===== src/rtl/ecc_decode_arbiter.sv =====
// Round-robin arbiter that lends a single ECC decode engine to two NAND
// channels. One job at a time: load IN_WORDS words, decode, unload OUT_WORDS.
module ecc_decode_arbiter #(
  parameter int IN_WORDS  = 288,
  parameter int OUT_WORDS = 256,
  parameter int TIMEOUT   = 65535
) (
  input  logic        clk,
  input  logic        rst,
  input  logic        ch0_req,
  output logic        ch0_grant,
  input  logic        ch0_wr_valid,
  input  logic [31:0] ch0_wr_data,
  output logic        ch0_wr_ready,
  input  logic        ch0_rd_ready,
  output logic        ch0_rd_valid,
  output logic        ch0_done,
  output logic        ch0_fail,
  input  logic        ch1_req,
  output logic        ch1_grant,
  input  logic        ch1_wr_valid,
  input  logic [31:0] ch1_wr_data,
  output logic        ch1_wr_ready,
  input  logic        ch1_rd_ready,
  output logic        ch1_rd_valid,
  output logic        ch1_done,
  output logic        ch1_fail,
  output logic [31:0] rd_data,
  output logic        eng_req,
  input  logic        eng_rdy,
  output logic        eng_wr_en,
  output logic [31:0] eng_data_in,
  output logic        eng_rd_en,
  input  logic [31:0] eng_data_out,
  input  logic        eng_decode_over,
  input  logic        eng_decode_result,
  input  logic        eng_output_over
);

  localparam int MAXW = (IN_WORDS > OUT_WORDS) ? IN_WORDS : OUT_WORDS;
  localparam int CW   = $clog2(MAXW) + 1;
  localparam int TW   = $clog2(TIMEOUT) + 1;
  localparam logic [CW-1:0] IN_LAST = CW'(IN_WORDS - 1);
  localparam logic [CW-1:0] OUT_N   = CW'(OUT_WORDS);
  localparam logic [TW-1:0] T_LAST  = TW'(TIMEOUT - 1);

  typedef enum logic [2:0] {
    S_IDLE, S_REQ, S_LOAD, S_DECODE, S_UNLOAD, S_DONE
  } state_t;

  state_t        state, state_nx;
  logic          gnt, gnt_nx;    // 0 = ch0 owns the engine, 1 = ch1
  logic          last_grant;
  logic [CW-1:0] wcnt;           // words loaded, then reads issued
  logic [CW-1:0] ccnt;           // unload words consumed by the channel
  logic [TW-1:0] tcnt;
  logic          result, tmo, out_over, inflight, hold;

  logic          g_wr_valid, g_rd_ready, load_acc, consume, rd_issue;
  logic [31:0]   g_wr_data;

  assign g_wr_valid = gnt ? ch1_wr_valid : ch0_wr_valid;
  assign g_wr_data  = gnt ? ch1_wr_data  : ch0_wr_data;
  assign g_rd_ready = gnt ? ch1_rd_ready : ch0_rd_ready;
  assign load_acc   = (state == S_LOAD) & g_wr_valid;
  assign consume    = (state == S_UNLOAD) & hold & g_rd_ready;
  // One read in flight; refill the holding register as it drains.
  assign rd_issue   = (state == S_UNLOAD) & (~hold | consume) & ~inflight & (wcnt < OUT_N);

  // Next-state, grant selection and decoded outputs.
  always_comb begin
    state_nx     = state;
    gnt_nx       = gnt;
    ch0_grant    = 1'b0;
    ch1_grant    = 1'b0;
    ch0_wr_ready = 1'b0;
    ch1_wr_ready = 1'b0;
    ch0_rd_valid = 1'b0;
    ch1_rd_valid = 1'b0;
    ch0_done     = 1'b0;
    ch1_done     = 1'b0;
    ch0_fail     = 1'b0;
    ch1_fail     = 1'b0;
    eng_req      = 1'b0;
    eng_wr_en    = load_acc;
    eng_data_in  = 32'd0;
    eng_rd_en    = rd_issue;
    if (state != S_IDLE) begin
      ch0_grant = ~gnt;
      ch1_grant = gnt;
    end
    case (state)
      S_IDLE: begin
        if (ch0_req | ch1_req) begin
          state_nx = S_REQ;
          gnt_nx   = (ch0_req & ch1_req) ? ~last_grant : ch1_req;
        end
      end
      S_REQ: begin
        eng_req = 1'b1;
        if (eng_rdy) state_nx = S_LOAD;
      end
      S_LOAD: begin
        ch0_wr_ready = ~gnt;
        ch1_wr_ready = gnt;
        eng_data_in  = g_wr_data;
        if (load_acc && wcnt == IN_LAST) state_nx = S_DECODE;
      end
      S_DECODE: begin
        if (eng_decode_over)     state_nx = S_UNLOAD;
        else if (tcnt == T_LAST) state_nx = S_DONE;
      end
      S_UNLOAD: begin
        ch0_rd_valid = hold & ~gnt;
        ch1_rd_valid = hold & gnt;
        if (ccnt == OUT_N && (out_over || eng_output_over)) state_nx = S_DONE;
      end
      S_DONE: begin
        ch0_done = ~gnt;
        ch1_done = gnt;
        ch0_fail = ~gnt & (~result | tmo);
        ch1_fail = gnt & (~result | tmo);
        state_nx = S_IDLE;
      end
      default: state_nx = S_IDLE;
    endcase
  end

  // State register, counters, result latch and unload holding register.
  always_ff @(posedge clk or posedge rst) begin
    if (rst) begin
      state      <= S_IDLE;
      gnt        <= 1'b0;
      last_grant <= 1'b1;
      wcnt       <= '0;
      ccnt       <= '0;
      tcnt       <= '0;
      result     <= 1'b0;
      tmo        <= 1'b0;
      out_over   <= 1'b0;
      inflight   <= 1'b0;
      hold       <= 1'b0;
      rd_data    <= 32'd0;
    end else begin
      state <= state_nx;
      gnt   <= gnt_nx;
      case (state)
        S_REQ:  if (eng_rdy) wcnt <= '0;
        S_LOAD: if (load_acc) wcnt <= wcnt + 1'b1;
        S_DECODE: begin
          tcnt <= tcnt + 1'b1;
          if (eng_decode_over) begin
            result <= eng_decode_result;
            wcnt   <= '0;
          end else if (tcnt == T_LAST) begin
            tmo <= 1'b1;
          end
        end
        S_UNLOAD: begin
          inflight <= rd_issue;
          if (rd_issue) wcnt <= wcnt + 1'b1;
          // Capture the word returned one cycle after the read strobe.
          if (inflight) begin
            rd_data <= eng_data_out;
            hold    <= 1'b1;
          end else if (consume) begin
            hold <= 1'b0;
          end
          if (consume) ccnt <= ccnt + 1'b1;
          if (eng_output_over) out_over <= 1'b1;
        end
        S_DONE: begin
          last_grant <= gnt;
          wcnt       <= '0;
          ccnt       <= '0;
          tcnt       <= '0;
          result     <= 1'b0;
          tmo        <= 1'b0;
          out_over   <= 1'b0;
          inflight   <= 1'b0;
          hold       <= 1'b0;
        end
        default: ;
      endcase
    end
  end

endmodule


===== config.mk =====
export PLATFORM = asap7
export DESIGN_NAME = ecc_decode_arbiter
export DESIGN_NICKNAME = d
export VERILOG_FILES = /design/src/rtl/ecc_decode_arbiter.sv
export SDC_FILE = /design/constraint.sdc
export NUM_CORES = 1
export LEC_CHECK = 0
export ABC_CLOCK_PERIOD_IN_PS = 475
export BUFFER_PORTS_ARGS = -buffer_cell BUFx2_ASAP7_75t_R
export CORE_MARGIN = 1
export CORE_UTILIZATION = 50
export CORNER = TC
export DETAILED_ROUTE_END_ITERATION = 12
export PLACE_DENSITY = 0.81
export SYNTH_ARGS = -nofsm -noshare
export SYNTH_HDL_FRONTEND = slang
export SYNTH_SLANG_ARGS = --single-unit
export TNS_END_PERCENT = 30

===== constraint.sdc =====
# times in ps, capacitances in fF
create_clock -name clk -period 475 [get_ports clk]
set_clock_uncertainty 5 [all_clocks]
set_input_delay 47.5 -clock clk [delete_from_list [all_inputs] [get_ports clk]]
set_output_delay 47.5 -clock clk [all_outputs]
set_load 5 [all_outputs]

===== asap7_excerpts/config.mk =====
# Excerpt of asap7/config.mk
# The design's config.mk overrides what is set with ?=.
export DONT_USE_CELLS          = *x1p*_ASAP7* *xp*_ASAP7*
export DONT_USE_CELLS          += SDF* ICG*
export MIN_ROUTING_LAYER       ?= M2
export MIN_CLK_ROUTING_LAYER   ?= M4
export MAX_ROUTING_LAYER       ?= M7

===== asap7_excerpts/tech.lef =====
# Excerpt of asap7/lef/asap7_tech_1x_201209.lef
LAYER M2
  TYPE ROUTING ;
  DIRECTION HORIZONTAL ;
  WIDTH 0.018 ;
  PITCH 0.045 0.036 ;
END M2
LAYER M3
  TYPE ROUTING ;
  DIRECTION VERTICAL ;
  PITCH 0.036 ;
  WIDTH 0.018 ;
END M3
LAYER M4
  TYPE ROUTING ;
  DIRECTION HORIZONTAL ;
  PITCH 0.048 ;
  WIDTH 0.024 ;
END M4
LAYER M5
  TYPE ROUTING ;
  DIRECTION VERTICAL ;
  PITCH 0.048 ;
  WIDTH 0.024 ;
END M5
LAYER M6
  TYPE ROUTING ;
  DIRECTION HORIZONTAL ;
  PITCH 0.064 ;
  WIDTH 0.032 ;
END M6
LAYER M7
  TYPE ROUTING ;
  DIRECTION VERTICAL ;
  PITCH 0.064 ;
  WIDTH 0.032 ;
  TYPE ROUTING ;
  DIRECTION VERTICAL ;
END M7
# Excerpt of asap7/lef/asap7sc7p5t_28_R_1x_220121a.lef
SITE asap7sc7p5t
  CLASS CORE ;
  SIZE 0.054 BY 0.270 ;
END asap7sc7p5t

===== asap7_excerpts/setRC.tcl =====
# Excerpt of asap7/setRC.tcl
# kohm/um and fF/um, for estimates until the routed wires are extracted.
set_layer_rc -layer M2 -resistance 4.62311E-02 -capacitance 1.84542E-01
set_layer_rc -layer M3 -resistance 3.63251E-02 -capacitance 1.53955E-01
set_layer_rc -layer M4 -resistance 2.03083E-02 -capacitance 1.89434E-01
set_layer_rc -layer M5 -resistance 1.93005E-02 -capacitance 1.71593E-01
set_layer_rc -layer M6 -resistance 1.18619E-02 -capacitance 1.76146E-01
set_layer_rc -layer M7 -resistance 1.25311E-02 -capacitance 1.47030E-01
set_wire_rc -signal -resistance 3.23151E-02 -capacitance 1.73323E-01
set_wire_rc -clock -resistance 5.13971E-02 -capacitance 1.44549E-01

===== asap7_excerpts/cells.lib =====
/* Parts of the Liberty data used for synthesis and timing (excerpt, values as in the source). It
   holds, for a selection of cell families, the type with the most instances after synthesis of run
   1. Some cells of the worst setup path after layout of run 1 are included. Some of that path's
   arcs have their delay table, in full. Units and nominal conditions, the same in each file, are
   given once. Other cells, attributes and tables are omitted. */
/* asap7/lib/NLDM/asap7sc7p5t_INVBUF_RVT_TT_nldm_220122.lib.gz */
library (asap7sc7p5t_INVBUF_RVT_TT_nldm_211120) {
  delay_model : table_lookup;
  capacitive_load_unit (1,ff);
  leakage_power_unit : "1pW";
  time_unit : "1ps";
  voltage_unit : "1V";
  nom_temperature : 25;
  nom_voltage : 0.7;
  operating_conditions (PVT_0P7V_25C) {
    process : 1;
    temperature : 25;
    voltage : 0.7;
  }
  lu_table_template (delay_template_7x7_x1) {
    variable_1 : input_net_transition;
    variable_2 : total_output_net_capacitance;
  }
  cell (BUFx2_ASAP7_75t_R) {
    area : 0.0729;
    pin (Y) {
      direction : output;
      function : "A";
      timing () {
        related_pin : "A";
        timing_sense : positive_unate;
        timing_type : combinational;
        cell_rise (delay_template_7x7_x1) {
          index_1 ("5, 10, 20, 40, 80, 160, 320");
          index_2 ("1.44, 2.88, 5.76, 11.52, 23.04, 46.08, 92.16");
          values ( \
            "17.1391, 20.4947, 26.5415, 38.1179, 60.9729, 106.576, 197.685", \
            "18.9382, 22.2233, 28.3809, 39.8884, 62.7182, 108.327, 199.436", \
            "22.2077, 25.515, 31.5351, 43.0399, 65.9169, 111.526, 202.637", \
            "27.6291, 31.04, 37.1229, 48.6769, 71.4952, 117.088, 208.215", \
            "34.9755, 38.488, 44.615, 56.2311, 79.1033, 124.755, 215.846", \
            "44.65, 48.4698, 54.6971, 66.3408, 89.2373, 135.164, 226.117", \
            "56.8816, 61.3067, 67.9985, 79.7046, 102.412, 148.057, 239.265" \
          );
        }
      }
    }
    pin (A) {
      direction : input;
      capacitance : 0.534279;
    }
  }
  cell (INVx1_ASAP7_75t_R) {
    area : 0.04374;
    leakage_power () {
      value : 51.1588;
    }
    pin (Y) {
      direction : output;
      function : "!A";
      timing () {
        related_pin : "A";
        timing_sense : negative_unate;
        timing_type : combinational;
        cell_rise (delay_template_7x7_x1) {
          index_1 ("5, 10, 20, 40, 80, 160, 320");
          index_2 ("0.72, 1.44, 2.88, 5.76, 11.52, 23.04, 46.08");
          values ( \
            "6.90715, 9.84125, 15.5755, 26.9756, 49.6911, 95.0852, 185.841", \
            "8.69936, 11.6159, 17.3129, 28.738, 51.4415, 96.774, 187.526", \
            "11.5932, 15.2686, 21.1646, 32.4575, 55.0418, 100.506, 191.151", \
            "15.6899, 20.6986, 28.2361, 39.9619, 62.513, 107.798, 198.791", \
            "21.0838, 28.1233, 38.7407, 54.3196, 77.9532, 123.03, 213.516", \
            "28.5652, 38.3047, 53.061, 74.7708, 106.1, 154.007, 243.749", \
            "38.8422, 52.0426, 72.259, 102.852, 146.785, 210.057, 305.864" \
          );
        }
      }
    }
    pin (A) {
      direction : input;
      capacitance : 0.619928;
    }
  }
}
/* asap7/lib/NLDM/asap7sc7p5t_SEQ_RVT_TT_nldm_220123.lib */
library (asap7sc7p5t_SEQ_RVT_TT_nldm_220123) {
  lu_table_template (delay_template_7x7) {
    variable_1 : input_net_transition;
    variable_2 : total_output_net_capacitance;
  }
  cell (DFFASRHQNx1_ASAP7_75t_R) {
    area : 0.37908;
    leakage_power () {
      value : 288.555;
    }
    pin (QN) {
      direction : output;
      function : "IQN";
      timing () {
        related_pin : "CLK";
        timing_sense : non_unate;
        timing_type : rising_edge;
        cell_fall (delay_template_7x7) {
          index_1 ("5, 10, 20, 40, 80, 160, 320");
          index_2 ("0.72, 1.44, 2.88, 5.76, 11.52, 23.04, 46.08");
          values ( \
            "52.3163, 58.133, 67.2161, 80.6453, 102.26, 141.037, 216.121", \
            "54.0278, 59.8579, 68.9454, 82.3745, 103.994, 142.767, 217.848", \
            "57.3852, 63.2169, 72.3062, 85.7377, 107.359, 146.133, 221.215", \
            "63.0432, 68.8819, 77.9739, 91.4094, 113.046, 151.79, 226.828", \
            "71.2421, 77.1001, 86.1947, 99.6339, 121.274, 160.028, 235.072", \
            "82.509, 88.3227, 97.4044, 110.844, 132.466, 171.227, 246.26", \
            "97.6352, 103.419, 112.47, 125.896, 147.549, 186.348, 261.403" \
          );
        }
      }
    }
    pin (CLK) {
      direction : input;
      capacitance : 0.462899;
    }
    pin (D) {
      direction : input;
      capacitance : 0.561679;
    }
    pin (RESETN) {
      direction : input;
      capacitance : 0.73979;
    }
    pin (SETN) {
      direction : input;
      capacitance : 1.07945;
    }
    ff (IQN,IQNN) {
      clear : "!SETN";
      clocked_on : "CLK";
      next_state : "!D";
      preset : "!RESETN";
    }
  }
}
/* asap7/lib/NLDM/asap7sc7p5t_SIMPLE_RVT_TT_nldm_211120.lib.gz */
library (asap7sc7p5t_SIMPLE_RVT_TT_nldm_211120) {
  cell (AND2x2_ASAP7_75t_R) {
    area : 0.08748;
    leakage_power () {
      value : 149.786;
    }
    pin (Y) {
      direction : output;
      function : "(A * B)";
    }
    pin (A) {
      direction : input;
      capacitance : 0.483326;
    }
    pin (B) {
      direction : input;
      capacitance : 0.526322;
    }
  }
}

# Word-level counts from Yosys, hierarchy flattened
# Cells that the tools add are included.
totals:
  regBits: 79
  input_bits: 108
  output_inout_bits: 77
  elab_cells: 115
classes:
  add_sub_neg: 3
  n_lt_le_gt_ge: 1
  eq_ne: 21
  n_mux: 42
  bitwise_logic: 19
  n_reduce_logical: 17
ops:
  columns: ["cell", "count"]
  rows:
  - ["two-way mux 32 bit", 2]
  - ["two-way mux 10 bit", 5]
  - ["case mux 10 bit (5 select lines)", 1]
  - ["case mux 17 bit (2 select lines)", 1]
  - ["adder 10 x 1 -> 10 bit (second input constant)", 2]
  - ["equality test 10 x 9 -> 1 bit (second input constant)", 2]
  - ["two-way mux 1 bit", 20]
  - ["case mux 10 bit (2 select lines)", 1]
  - ["two-way mux 3 bit", 6]
  - ["inequality test 2 bit (second input constant)", 9]
  - ["adder 17 x 1 -> 17 bit (second input constant)", 1]
  - ["equality test 17 x 16 -> 1 bit (second input constant)", 1]
  - ["case mux 3 bit (5 select lines)", 1]
  - ["AND reduction 2 bit", 6]
  - ["bitwise AND 1 bit", 11]
  - ["< comparator 10 x 9 -> 1 bit (second input constant)", 1]
  - ["case mux 1 bit (2 select lines)", 5]
  - ["AND reduction 5 bit", 2]
  - ["equality test 3 x 2 -> 1 bit (second input constant)", 2]
  - ["equality test 3 bit (second input constant)", 2]
  - ["inequality test 3 bit (second input constant)", 2]
  - ["NOT 1 bit", 5]
  - ["nonzero test 5 bit", 1]
  - ["inequality test 2 x 1 -> 1 bit (second input constant)", 2]
  - ["8 further kinds", 12]

# Logic depth before layout (Yosys ltp)
# Gate-level depths: netlist of run 1.
depth:
  depth_word: 9
  mapped_depth: 7
  ltp_nobuf: 5

# Worst setup path before layout of run 1
# No wires, ideal clock.
synth_path:
  path_type: "reg-to-reg"
  start: "register tcnt[1]"
  end: "register tcnt[14]"
  setup_time_ps: 8.5
  arrival_time_ps: 289.8
  required_ps: 461.5
  slack_ps: 171.7
  stages_incl_launch_ff: 7
  path_buffers: 1
  period_less_slack_ps: 303.3
  cell_sequence: "DFFASRHQNx1 > OR2x2 > OR5x1 > BUFx6f > OR4x2 > OA211x2 > AO21x2"
synth_via:
  elab_chain_len: 2
synth_lines:
  columns: ["element", "line_no", "rtl"]
  rows:
  - ["start, declared", "56", "logic [TW-1:0] tcnt;"]
  - ["start signal, assigned", "151", "tcnt <= tcnt + 1'b1;"]
  - ["adder 17 x 1 -> 17 bit", "151", null]
  - ["case mux 17 bit (2 select lines)", "147", "case (state)"]
# Every way passes these cells.
# A chain may end at the register's enable or synchronous reset.

# Worst setup path in the final report of run 1
layout_path:
  start: "register state[1]"
  end: "output port eng_wr_en"
layout_via:
  elab_chain_len: 2
layout_lines:
  columns: ["element", "line_no", "rtl"]
  rows:
  - ["start, declared", "51", "state_t state, state_nx;"]
  - ["start signal, assigned", "145", "state <= state_nx;"]
  - ["equality test 3 x 2 -> 1 bit", "65", "assign load_acc = (state == S_LOAD) & g_wr_valid;"]
  - ["bitwise AND 1 bit", "65", null]
  - ["end, declared", "31", "output logic eng_wr_en,"]
# Every way passes these cells.

# Use of the excerpt's cells after synthesis of run 1
synth_cell_usage:
  columns: ["lib_cell", "count", "total_area_um2"]
  rows:
  - ["AND2x2", 81, 7.086]
  - ["DFFASRHQNx1", 79, 29.947]
  - ["INVx1", 73, 3.193]
  - ["BUFx2", 31, 2.260]
  - ["types not in the excerpt (29)", 296, 29.335]
  - ["total", 560, 71.821]

# Cell delays on the worst setup path of the routed design of run 1
# With extracted wires. A load is pins plus wire; the timer also models wire resistance, so a delay can differ from the table's value at that load.
layout_launch:
  path_type: "reg-to-output"
  launch_clock_arrival_ps: 64.5
layout_path_arcs:
  columns: ["lib_cell", "arc", "edges", "wire_delay_in_ps", "in_slew_ps", "fanout", "load_cap_fF", "cell_delay_ps", "t_out_ps"]
  rows:
  - ["DFFASRHQNx1", "CLK to QN", "rise to fall", 0.0, 24.2, 1, 0.76, 58.9, 123.4]
  - ["BUFx3", "A to Y", "fall to fall", 0.1, 21.1, 13, 10.03, 32.1, 155.6]
  - ["INVx1", "A to Y", "fall to rise", 1.2, 29.6, 8, 5.24, 33.7, 190.5]
  - ["AND3x1", "C to Y", "rise to rise", 0.6, 52.4, 34, 22.17, 114.2, 305.2]
  - ["AND2x2", "B to Y", "rise to rise", 2.4, 211.6, 1, 0.64, 46.0, 353.6]
  - ["BUFx2", "A to Y", "rise to rise", 0.1, 14.6, 1, 6.09, 29.6, 383.2]
layout_capture:
  arrival_time_ps: 384.9
  required_ps: 422.5
  slack_ps: 37.6

==> results by group, run 1 <==
Clock network
  – CTS tree: built
  – Deepest clock path buffer count: 2
  – CTS buffer count: 9
  – Skew-Pair Late Insertion Delay: 66 ps
  – # clock sinks: 79
  – Htree depth: 3
  – Root Buffer: BUFx4
  – Clock slew at reported path FFs: 24 ps
  – Post_cts resized: 0

Timing
  – Setup Viol. Count Final: 0
  – Final setup TNS: 0 ps
  – Relative slew slack: 33.7%
  – Worst-margin pin slew: 212 ps
  – Crit path time final: 437 ps
  – Fin. Hold Viols: 0
  – Max-slew violations: 0
  – RSZ-0062 raised after global routing: false
  – Final period utilization: 92.1%
  – Hold slack: 6.25 ps
  – F_max: 2290 MHz

Worst setup path
  – Crit start category: register
  – Slowest CP cell: AND3x1
  – Critical Path, Cell by Cell: BUFx3 -> INVx1 -> AND3x1 -> AND2x2 -> BUFx2
  – Setup CP Type: reg -> out
  – CP endpoint kind: output pin
  – CP max stage delay: 114 ps
  – Worst Path Required: 423 ps
  – Worst Path Arrival: 385 ps
  – Crit path max fanout: 34
  – Buffers plus inverters on the worst setup path: 3
  – CP top delay family: simple AND/OR/NAND/NOR gates

Detailed routing
  – WL M4: 200 µm
  – Antenna-violating nets left: 0
  – Wl on M2: 599 µm
  – # DRC: 0
  – M3 wire len: 847 µm
  – Wirelength, routed: 1770 µm
  – Iteration-0 DRC Markers: 159
  – Routed vias/inst: 6.76
  – First-pass DRT Iterations: 4
  – WL/cell: 1.91 µm
  – Via total after detailed routing: 6283

Place
  – IO Port Bufs: 184
  – Estimated wirelength of the detail-placed design: 1360 µm
  – Post-DP Area: 89.3 µm²
  – Gp weighted congestion: 0.587

Power and ir drop
  – Switching pwr: 0.000481 W
  – Seq pwr share: 28.0%
  – Switch share: 45.7%
  – Pwr/cell area: 11300 nW/µm²
  – Internal power: 0.000573 W
  – Comb pwr share: 60.3%
  – Leak pwr: 70.1 nW
  – Worst IR Drop VDD: 2.91 mV
  – Clk network pwr share: 11.7%

Logic synthesis
  – Synth unique cells: 33
  – Yosys reg bits: 79
  – Register area share after synthesis: 41.7%
  – Syn Area/Cell: 0.128 µm²
  – YS warnings: 1
  – Fraction of registers with async set/reset: 100%
  – Most common flop cell mapped by yosys: DFFASRHQNx1
  – Gate Count Post-Synth: 560
  – Post-Synthesis Cell Area: 71.8 µm²

Final layout
  – Fin area: 93.3 µm²
  – Diodes inserted: 0
  – Share of layout cells above drive strength 1: 46.4%
  – Area Growth Syn to Fin: 29.9%
  – Layout net count: 945

Floorplanning
  – DIE WIDTH: 14.0 µm
  – Io pins: 185
  – # rows: 44
  – Core area: 142 µm²
  – Starting Density: 50.7%
  – Die Ht: 14.0 µm
  – Die footprint: 196 µm²

Job
  – Count of max-cap constraint violations: 0

GRT
  – First-pass GRT wire length: 2790 µm
  – GRT Residual Overflow: 0
  – Number of global-route vias before repair: 5888
  – Largest net degree at the start of global routing: 52
  – GRT Util Overall: 11.0%

Outcome
  – Status: finished clean

Min path
  – Hold crit path type: in -> reg
[cell usage after synthesis (2+ instances only)]
cell type / instances / area (µm²)
AO21x1: 52 / 4.55
DFFASRHQNx1: 79 / 29.9
AO21x2: 2 / 0.204
OR3x1: 20 / 1.75
AO221x1: 2 / 0.292
OAI21x1: 6 / 0.700
AND5x1: 4 / 0.467
OAI22x1: 9 / 1.31
INVx1: 73 / 3.19
NAND2x1: 50 / 4.37
NAND3x1: 3 / 0.481
XOR2x2: 3 / 0.481
OR5x1: 6 / 0.700
OA211x2: 12 / 1.40
OA21x2: 39 / 3.98
AND3x1: 22 / 1.92
OR2x2: 12 / 1.05
BUFx2: 31 / 2.26
AND2x2: 81 / 7.09
AOI21x1: 7 / 0.816
NOR2x1: 16 / 1.40
AND4x1: 13 / 1.33
AO22x1: 2 / 0.262
OR4x1: 7 / 0.714
[layout by cell type, fill, tap and decap left out, drive strengths merged, types with 12 or more instances in the layout]
master	count
AND2	81
AND3	22
AND4	13
AO21	54
BUF	232
DFFASRHQN	79
INV	78
NAND2	50
NOR2	16
OA21	39
OA211	12
OR2	12
OR3	20
TIEHI	79
[per-layer routing]
layer	vias to the layer above	GRT usage, %	share of wire, %
M1	2335	-	-
M3	524	21.3	48
M5	0	5.74	7.1
M4	146	3.15	11
M6	0	0	0
M2	3278	24.1	34
M7	-	0	0
[path summary, 6_finish.rpt]
check	from	to	slack (ps)	cells after the start
setup reg to reg	gnt$_DFFE_PP0P_	wcnt[3]$_DFFE_PP0P_	99	5
hold reg to reg	last_grant$_DFFE_PP1P_	last_grant$_DFFE_PP1P_	55	1
max in group asynchronous	rst	tcnt[13]$_DFFE_PP0P_	338	3
setup / recovery	state[1]$_DFFE_PP0P_	eng_wr_en	38	5
min in group asynchronous	rst	rd_data[12]$_DFFE_PP0P_	14	2
hold / removal	eng_decode_over	tmo$_DFFE_PP0P_	6	3
[logic make-up after synthesis]
group	synth area share (%)
AND/OR/NAND/NOR	29.8
AO/OA/AOI/OAI	19.8
XOR/XNOR	0.670
buffers and inverters	8.00
other	0.0609
flip-flops	41.7
[area by class of cell]
| type | instances | area [µm²] |
|---|---|---|
| tap | 88 | 2.57 |
| clock buffer | 11 | 1.30 |
| inverter | 74 | 3.27 |
| timing repair buffer | 221 | 16.3 |
| fill | 721 | 48.5 |
| multi-input combinational | 373 | 36.1 |
| clock inverter | 4 | 0.350 |
| tie | 79 | 3.46 |
| sequential | 79 | 29.9 |
[sequential cells by signal (all words and copies together), names as in the netlist]
name        cells
rd_data        32
tcnt           17
ccnt           10
wcnt           10
state           3
gnt             1
hold            1
inflight        1
last_grant      1
out_over        1
result          1
tmo             1
[per-stage QoR]
stage	worst slack (ps)	util [%]	cells	power [W]
final	37.6	65.8	929	0.00105
after global routing	20.7	65.8	929	0.00109
after floorplan	121	-	638	0.000807
after detailed placement	109	63.0	882	0.000926
after global placement	115	63.0	882	0.000916
after CTS	35.2	65.8	929	0.00105
[worst reg2reg max path: stages, from the launching register on]
cell and delay (ps):
DFFASRHQNx1 104, INVx1 56, AO211x2 45, AO21x1 54
NAND3x1 59, OAI22x1 32
[what timing repair did]
item	4_1_cts	5_1_grt
hold buffers	32	0
endpoints found under the hold margin	32	0
setup buffers	0	0
endpoints found under the setup margin	0	0
[power by group through the flow]
stage	registers, W	clock network, W	logic, W
finish	0.000295	0.000124	0.000636
global route	0.000300	0.000131	0.000658
CTS	0.000295	0.000125	0.000633
detailed placement	0.000300	0	0.000626
global placement	0.000297	0	0.000619
floorplan	0.000284	0	0.000523
No activity file was read; power rests on OpenSTA's default activity.
==> run 2: changes to the inputs <==
CELL_PAD_IN_SITES_DETAIL_PLACEMENT = 1   (was not set)
CELL_PAD_IN_SITES_GLOBAL_PLACEMENT = 2   (was not set)
CORE_UTILIZATION = 35   (was 50)
PLACE_DENSITY = 0.9   (was 0.81)
==> run 2 against run 1 <==
Fmax is 0.32% lower. Non-clock buffer count rose by 2. Worst hold slack worse by 1.2 ps. Combinational power about the same. Die area up 36%. Setup slack worse by 1.4 ps. Core utilization decreased by 19 points. Global-route usage down 2.1 points. Clock power shrank 4%. Cell count grew 2.0%. Largest power group unchanged.
==> results by group, run 2 (same netlist as run 1, synthesis figures left out) <==
Outcome
  – Status: finished clean

Power and ir drop
  – Leak pwr: 69.9 nW
  – Switch share: 46.6%
  – Internal power: 0.000561 W
  – Worst IR Drop VDD: 2.46 mV
  – Clk network pwr share: 11.3%
  – Seq pwr share: 27.8%
  – Switching pwr: 0.000489 W
  – Comb pwr share: 60.8%
  – Pwr/cell area: 11200 nW/µm²

Floorplanning
  – Starting Density: 35.9%
  – Die footprint: 266 µm²
  – Die Ht: 16.3 µm
  – # rows: 52
  – Core area: 200 µm²
  – Io pins: 185
  – DIE WIDTH: 16.3 µm

Worst setup path
  – Worst Path Required: 423 ps
  – Buffers plus inverters on the worst setup path: 3
  – Setup CP Type: reg -> out
  – Crit start category: register
  – CP endpoint kind: output pin
  – Reg-to-reg slack, setup: 108 ps
  – CP max stage delay: 111 ps
  – Worst R2R Start: state[2]$_DFFE_PP0P_
  – Critical Path, Cell by Cell: BUFx3 -> INVx1 -> AND3x1 -> AND2x2 -> BUFx2
  – RR Endpoint: wcnt[4]$_DFFE_PP0P_
  – Crit path max fanout: 34
  – Crit path launch: state[1]$_DFFE_PP0P_
  – Slowest CP cell: AND3x1
  – Worst Path Arrival: 386 ps
  – CP top delay family: simple AND/OR/NAND/NOR gates
  – Reg2Reg Depth: 5

Clock network
  – Skew-Pair Late Insertion Delay: 66 ps
  – # clock sinks: 79
  – CTS buffer count: 9
  – CTS tree: built
  – Clock slew at reported path FFs: 26 ps
  – Deepest clock path buffer count: 2
  – Post-CTS setup buffer count: 0
  – Root Buffer: BUFx4
  – Htree depth: 3

Timing
  – Crit path time final: 439 ps
  – Fin. Hold Viols: 0
  – F_max: 2280 MHz
  – Setup Viol. Count Final: 0
  – Final setup TNS: 0 ps
  – Max-slew violations: 0
  – Worst-margin pin slew: 208 ps
  – RSZ-0062 raised after global routing: false
  – Final period utilization: 92.4%
  – Relative slew slack: 34.9%
  – Hold slack: 5.07 ps

Final layout
  – Final cell count without fillers: 948
  – Filler cells: 1448
  – Multi-input gate area: 36.1 µm²
  – Most frequent cells in the layout: BUFx2, AND2x2, DFFASRHQNx1, TIEHIx1, INVx1
  – Commonest non-fill, non-tap cell in the layout: BUFx2
  – Layout net count: 947
  – Max FFs per register: 32
  – Top flop regs: rd_data x32, tcnt x17
  – Register with the most flip-flops: rd_data
  – Diodes inserted: 0
  – Share of layout cells above drive strength 1: 46.6%
  – FF+latch area: 29.9 µm²
  – Area Growth Syn to Fin: 30.8%

Detailed routing
  – Via total after detailed routing: 6188
  – # DRC: 0
  – Iteration-0 DRC Markers: 115
  – WL/cell: 2.07 µm
  – Antenna-violating nets left: 0
  – First-pass DRT Iterations: 4
  – Wirelength, routed: 1960 µm
  – Routed vias/inst: 6.53

Place
  – Gp weighted congestion: 0.557
  – Estimated wirelength of the detail-placed design: 1470 µm
  – Placed insts: 899
  – IO Port Bufs: 184

GRT
  – GRT Residual Overflow: 0
  – First-pass GRT wire length: 3080 µm
  – Number of global-route vias before repair: 6173
  – Largest net degree at the start of global routing: 66
  – GRT Util Overall: 8.94%

Min path
  – Hold crit path type: in -> reg
  – Worst Hold Launch: ch0_req
  – Worst Hold Path EP: gnt$_DFFE_PP0P_
  – Worst hold stages: 3

Job
  – Count of max-cap constraint violations: 0
run 2: changes by cell type in the layout (fill, tap and decap cells not counted), sizes merged:
cell | previous run | this run
INV | 78 | 79
CKINVDC | 0 | 1
BUF | 232 | 233
run 2: worst min-delay path, stage by stage:
cell and delay (ps):
BUFx2 15, AO32x1 22, INVx1 8
run 2: power groups by stage:
stage	logic, W	registers, W	clock network (W)
4_1_cts	0.000639	0.000292	0.000121
3_5_place_dp	0.000632	0.000297	0
2_1_floorplan	0.000523	0.000284	0
6_report	0.000639	0.000292	0.000119
3_3_place_gp	0.000625	0.000295	0
5_1_grt	0.000667	0.000297	0.000128
run 2: repair_timing:
action / in CTS / in global routing
endpoints found under the hold margin: 51 / 0
resized for setup: 0 / 0
hold buffers: 33 / 0
run 2: layout make-up:
type	count	area share, %
tie cells	79	3.68
flip-flops and latches	79	31.9
multi-input cells	373	38.4
clock inverters	6	0.792
inverters	74	3.48
well taps	104	3.23
repair buffers	223	17.5
clock buffers	10	1.06
run 2: per-layer routing:
metal,vias to the layer above,global-route usage [%],wire length [µm]
M6,0,0,0
M5,0,3.74,122
M1,2340,-,-
M3,344,18.1,954
M2,3374,19.6,741
M4,130,2.30,146
M7,-,0,0
run 2: worst max-delay path by stage:
stage | cells after the start | endpoint
detailed placement | 5 | eng_wr_en
global route | 5 | eng_wr_en
finish | 5 | eng_wr_en
global placement | 5 | eng_wr_en
floorplan | 1 | last_grant$_DFFE_PP1P_
CTS | 5 | eng_wr_en
run 2: metrics by stage:
step                utilization [%]  worst slack (ps)  total power (W)  instance area (µm²)
global route                   46.9              16.5          0.00109                 93.9
global placement               44.9               121         0.000920                 89.8
finish                         46.9              36.1          0.00105                 93.9
floorplan                         -               121         0.000807                 75.2
CTS                            46.9              37.6          0.00105                 93.9
detailed placement             44.9               113         0.000929                 89.8
==> run 3: changes to the inputs <==
ABC_CLOCK_PERIOD_IN_PS = 380   (was 475)
CORE_UTILIZATION = 29   (was 35)
PLACE_DENSITY = 0.8   (was 0.9)
clock period = 380 ps   (was 475 ps; I/O delays follow)
==> run 3 against run 2 <==
Non-clock buffer count grew 39. Global-route usage shrank 1.5 points. Sequential power grew 22%. Die area grew 18%. Core utilization shrank 6.3 points. Setup slack lost 18 ps. Sequential cell count is the same. Total power grew 28%. Design area grew 4.3%. First-iteration DRC count grew 4.3%. Clock power grew 35%. Largest power group unchanged. Highest routed layer unchanged.
==> results by group, run 3 (same netlist as run 1, synthesis figures left out) <==
Worst setup path
  – Setup CP Type: reg -> out
  – CP endpoint kind: output pin
  – Reg2Reg Depth: 5
  – RR Endpoint: wcnt[3]$_DFFE_PP0P_
  – Worst Path Arrival: 319 ps
  – CP max stage delay: 79 ps
  – Worst Path Required: 337 ps
  – Reg-to-reg slack, setup: 56 ps
  – Crit path max fanout: 8
  – Crit start category: register
  – Worst R2R Start: gnt$_DFFE_PP0P_
  – Slowest CP cell: DFFASRHQNx1
  – Critical Path, Cell by Cell: INVx1 -> BUFx3 -> AND3x1 -> AND2x2 -> BUFx2

Final layout
  – Fin area: 97.9 µm²
  – Commonest non-fill, non-tap cell in the layout: BUFx2
  – Filler cells: 1615
  – FF+latch area: 29.9 µm²
  – Top flop regs: rd_data x32, tcnt x17
  – Most frequent cells in the layout: BUFx2, AND2x2, DFFASRHQNx1, TIEHIx1, INVx1
  – Share of layout cells above drive strength 1: 49.0%
  – Layout net count: 986
  – Area Growth Syn to Fin: 36.3%
  – Max FFs per register: 32
  – Diodes inserted: 0
  – Multi-input gate area: 36.1 µm²
  – Register with the most flip-flops: rd_data

Clock network
  – # clock sinks: 79
  – Deepest clock path buffer count: 2
  – Htree depth: 3
  – Root Buffer: BUFx4
  – CTS buffer count: 9
  – Skew-Pair Late Insertion Delay: 66 ps
  – Clock slew at reported path FFs: 30 ps
  – CTS tree: built

Timing
  – Final period utilization: 95.1%
  – Fin. Hold Viols: 0
  – Hold slack: 0.821 ps
  – RSZ-0062 raised after global routing: false
  – Max-slew violations: 0
  – Relative slew slack: 63.8%
  – Final setup TNS: 0 ps
  – F_max: 2770 MHz
  – Worst-margin pin slew: 116 ps
  – Crit path time final: 362 ps
  – Setup Viol. Count Final: 0

Min path
  – Hold crit path type: in -> async

Detailed routing
  – Top sig layer: M5
  – M3 wire len: 929 µm
  – Iteration-0 DRC Markers: 120
  – Routed vias/inst: 6.21
  – Wirelength, routed: 2020 µm
  – Antenna-violating nets left: 0
  – WL M4: 146 µm
  – Via total after detailed routing: 6190
  – Wl on M2: 813 µm
  – First-pass DRT Iterations: 4
  – # DRC: 0
  – WL/cell: 2.02 µm

Power and ir drop
  – Worst IR Drop VDD: 4.30 mV
  – Switching pwr: 0.000620 W
  – Internal power: 0.000730 W
  – Clk network pwr share: 11.9%
  – Pwr/cell area: 13800 nW/µm²
  – Leak pwr: 74.7 nW
  – Comb pwr share: 61.7%
  – Switch share: 45.9%
  – Seq pwr share: 26.4%

Floorplanning
  – Core area: 241 µm²
  – Die Ht: 17.7 µm
  – Io pins: 185
  – Die footprint: 315 µm²
  – Starting Density: 29.8%
  – # rows: 57
  – DIE WIDTH: 17.7 µm

Place
  – Estimated wirelength of the detail-placed design: 1500 µm
  – IO Port Bufs: 184
  – Gp weighted congestion: 0.571
  – Post-DP Area: 91.4 µm²

GRT
  – GRT Residual Overflow: 0
  – Number of global-route vias before repair: 5864
  – GRT Util Overall: 7.40%
  – First-pass GRT wire length: 3050 µm
  – Largest net degree at the start of global routing: 40

Job
  – Count of max-cap constraint violations: 0

Outcome
  – Status: finished clean
[run 3: metal layers]
layer | track usage, % | vias to the layer above
M7 | 0 | -
M6 | 0 | 0
M5 | 3.18 | 0
M4 | 2.64 | 126
M3 | 13.4 | 320
M2 | 17.4 | 3326
M1 | - | 2418
[run 3: what timing repair did]
| action | in CTS | in global routing |
|---|---|---|
| endpoints found under the hold margin | 53 | 22 |
| hold buffers | 36 | 22 |
| setup buffers | 2 | 0 |
| pin swaps | 0 | 0 |
| gates resized for setup | 0 | 1 |
| endpoints found under the setup margin | 4 | 24 |
[run 3: how the worst max path moves through the flow]
| stage | from | endpoint | cells after the start |
|---|---|---|---|
| 2_1_floorplan | rst | last_grant$_DFFE_PP1P_ | 1 |
| 3_3_place_gp | state[0]$_DFFE_PP0P_ | wcnt[3]$_DFFE_PP0P_ | 5 |
| 3_5_place_dp | state[0]$_DFFE_PP0P_ | wcnt[6]$_DFFE_PP0P_ | 5 |
| 4_1_cts | state[1]$_DFFE_PP0P_ | eng_wr_en | 5 |
| 5_1_grt | state[0]$_DFFE_PP0P_ | ch0_done | 5 |
| 6_report | state[0]$_DFFE_PP0P_ | ch0_done | 5 |
[run 3: critical path: cells and delay by family, from the launching register on]
family                 cells  cell delay [ps]
AND/OR/NAND/NOR            2               95
flip-flops                 1               79
buffers and inverters      3               76
[run 3: area by class of cell]
type	instances	share of cell area, %
multi-input combinational	373	36.9
sequential	79	30.6
clock buffer	10	1.12
clock inverter	6	1.07
inverter	74	3.34
timing repair buffer	262	20.1
tie	79	3.53
tap	114	3.39
[run 3: power by group through the flow]
stage	clock (W)	combinational (W)	sequential, W
floorplan	0	0.000654	0.000355
detailed placement	0	0.000814	0.000365
finish	0.000161	0.000833	0.000356
global route	0.000173	0.000872	0.000361
global placement	0	0.000813	0.000365
CTS	0.000166	0.000831	0.000356
[run 3: metrics by stage]
step | std cells | util, % | power [W] | worst slack (ps)
2_1_floorplan | 638 | - | 0.00101 | 35.1
3_3_place_gp | 921 | 37.9 | 0.00118 | 61.6
3_5_place_dp | 921 | 37.9 | 0.00118 | 54.9
4_1_cts | 975 | 40.0 | 0.00135 | 7.39
5_1_grt | 997 | 40.6 | 0.00141 | 3.93
6_report | 997 | 40.6 | 0.00135 | 18.5
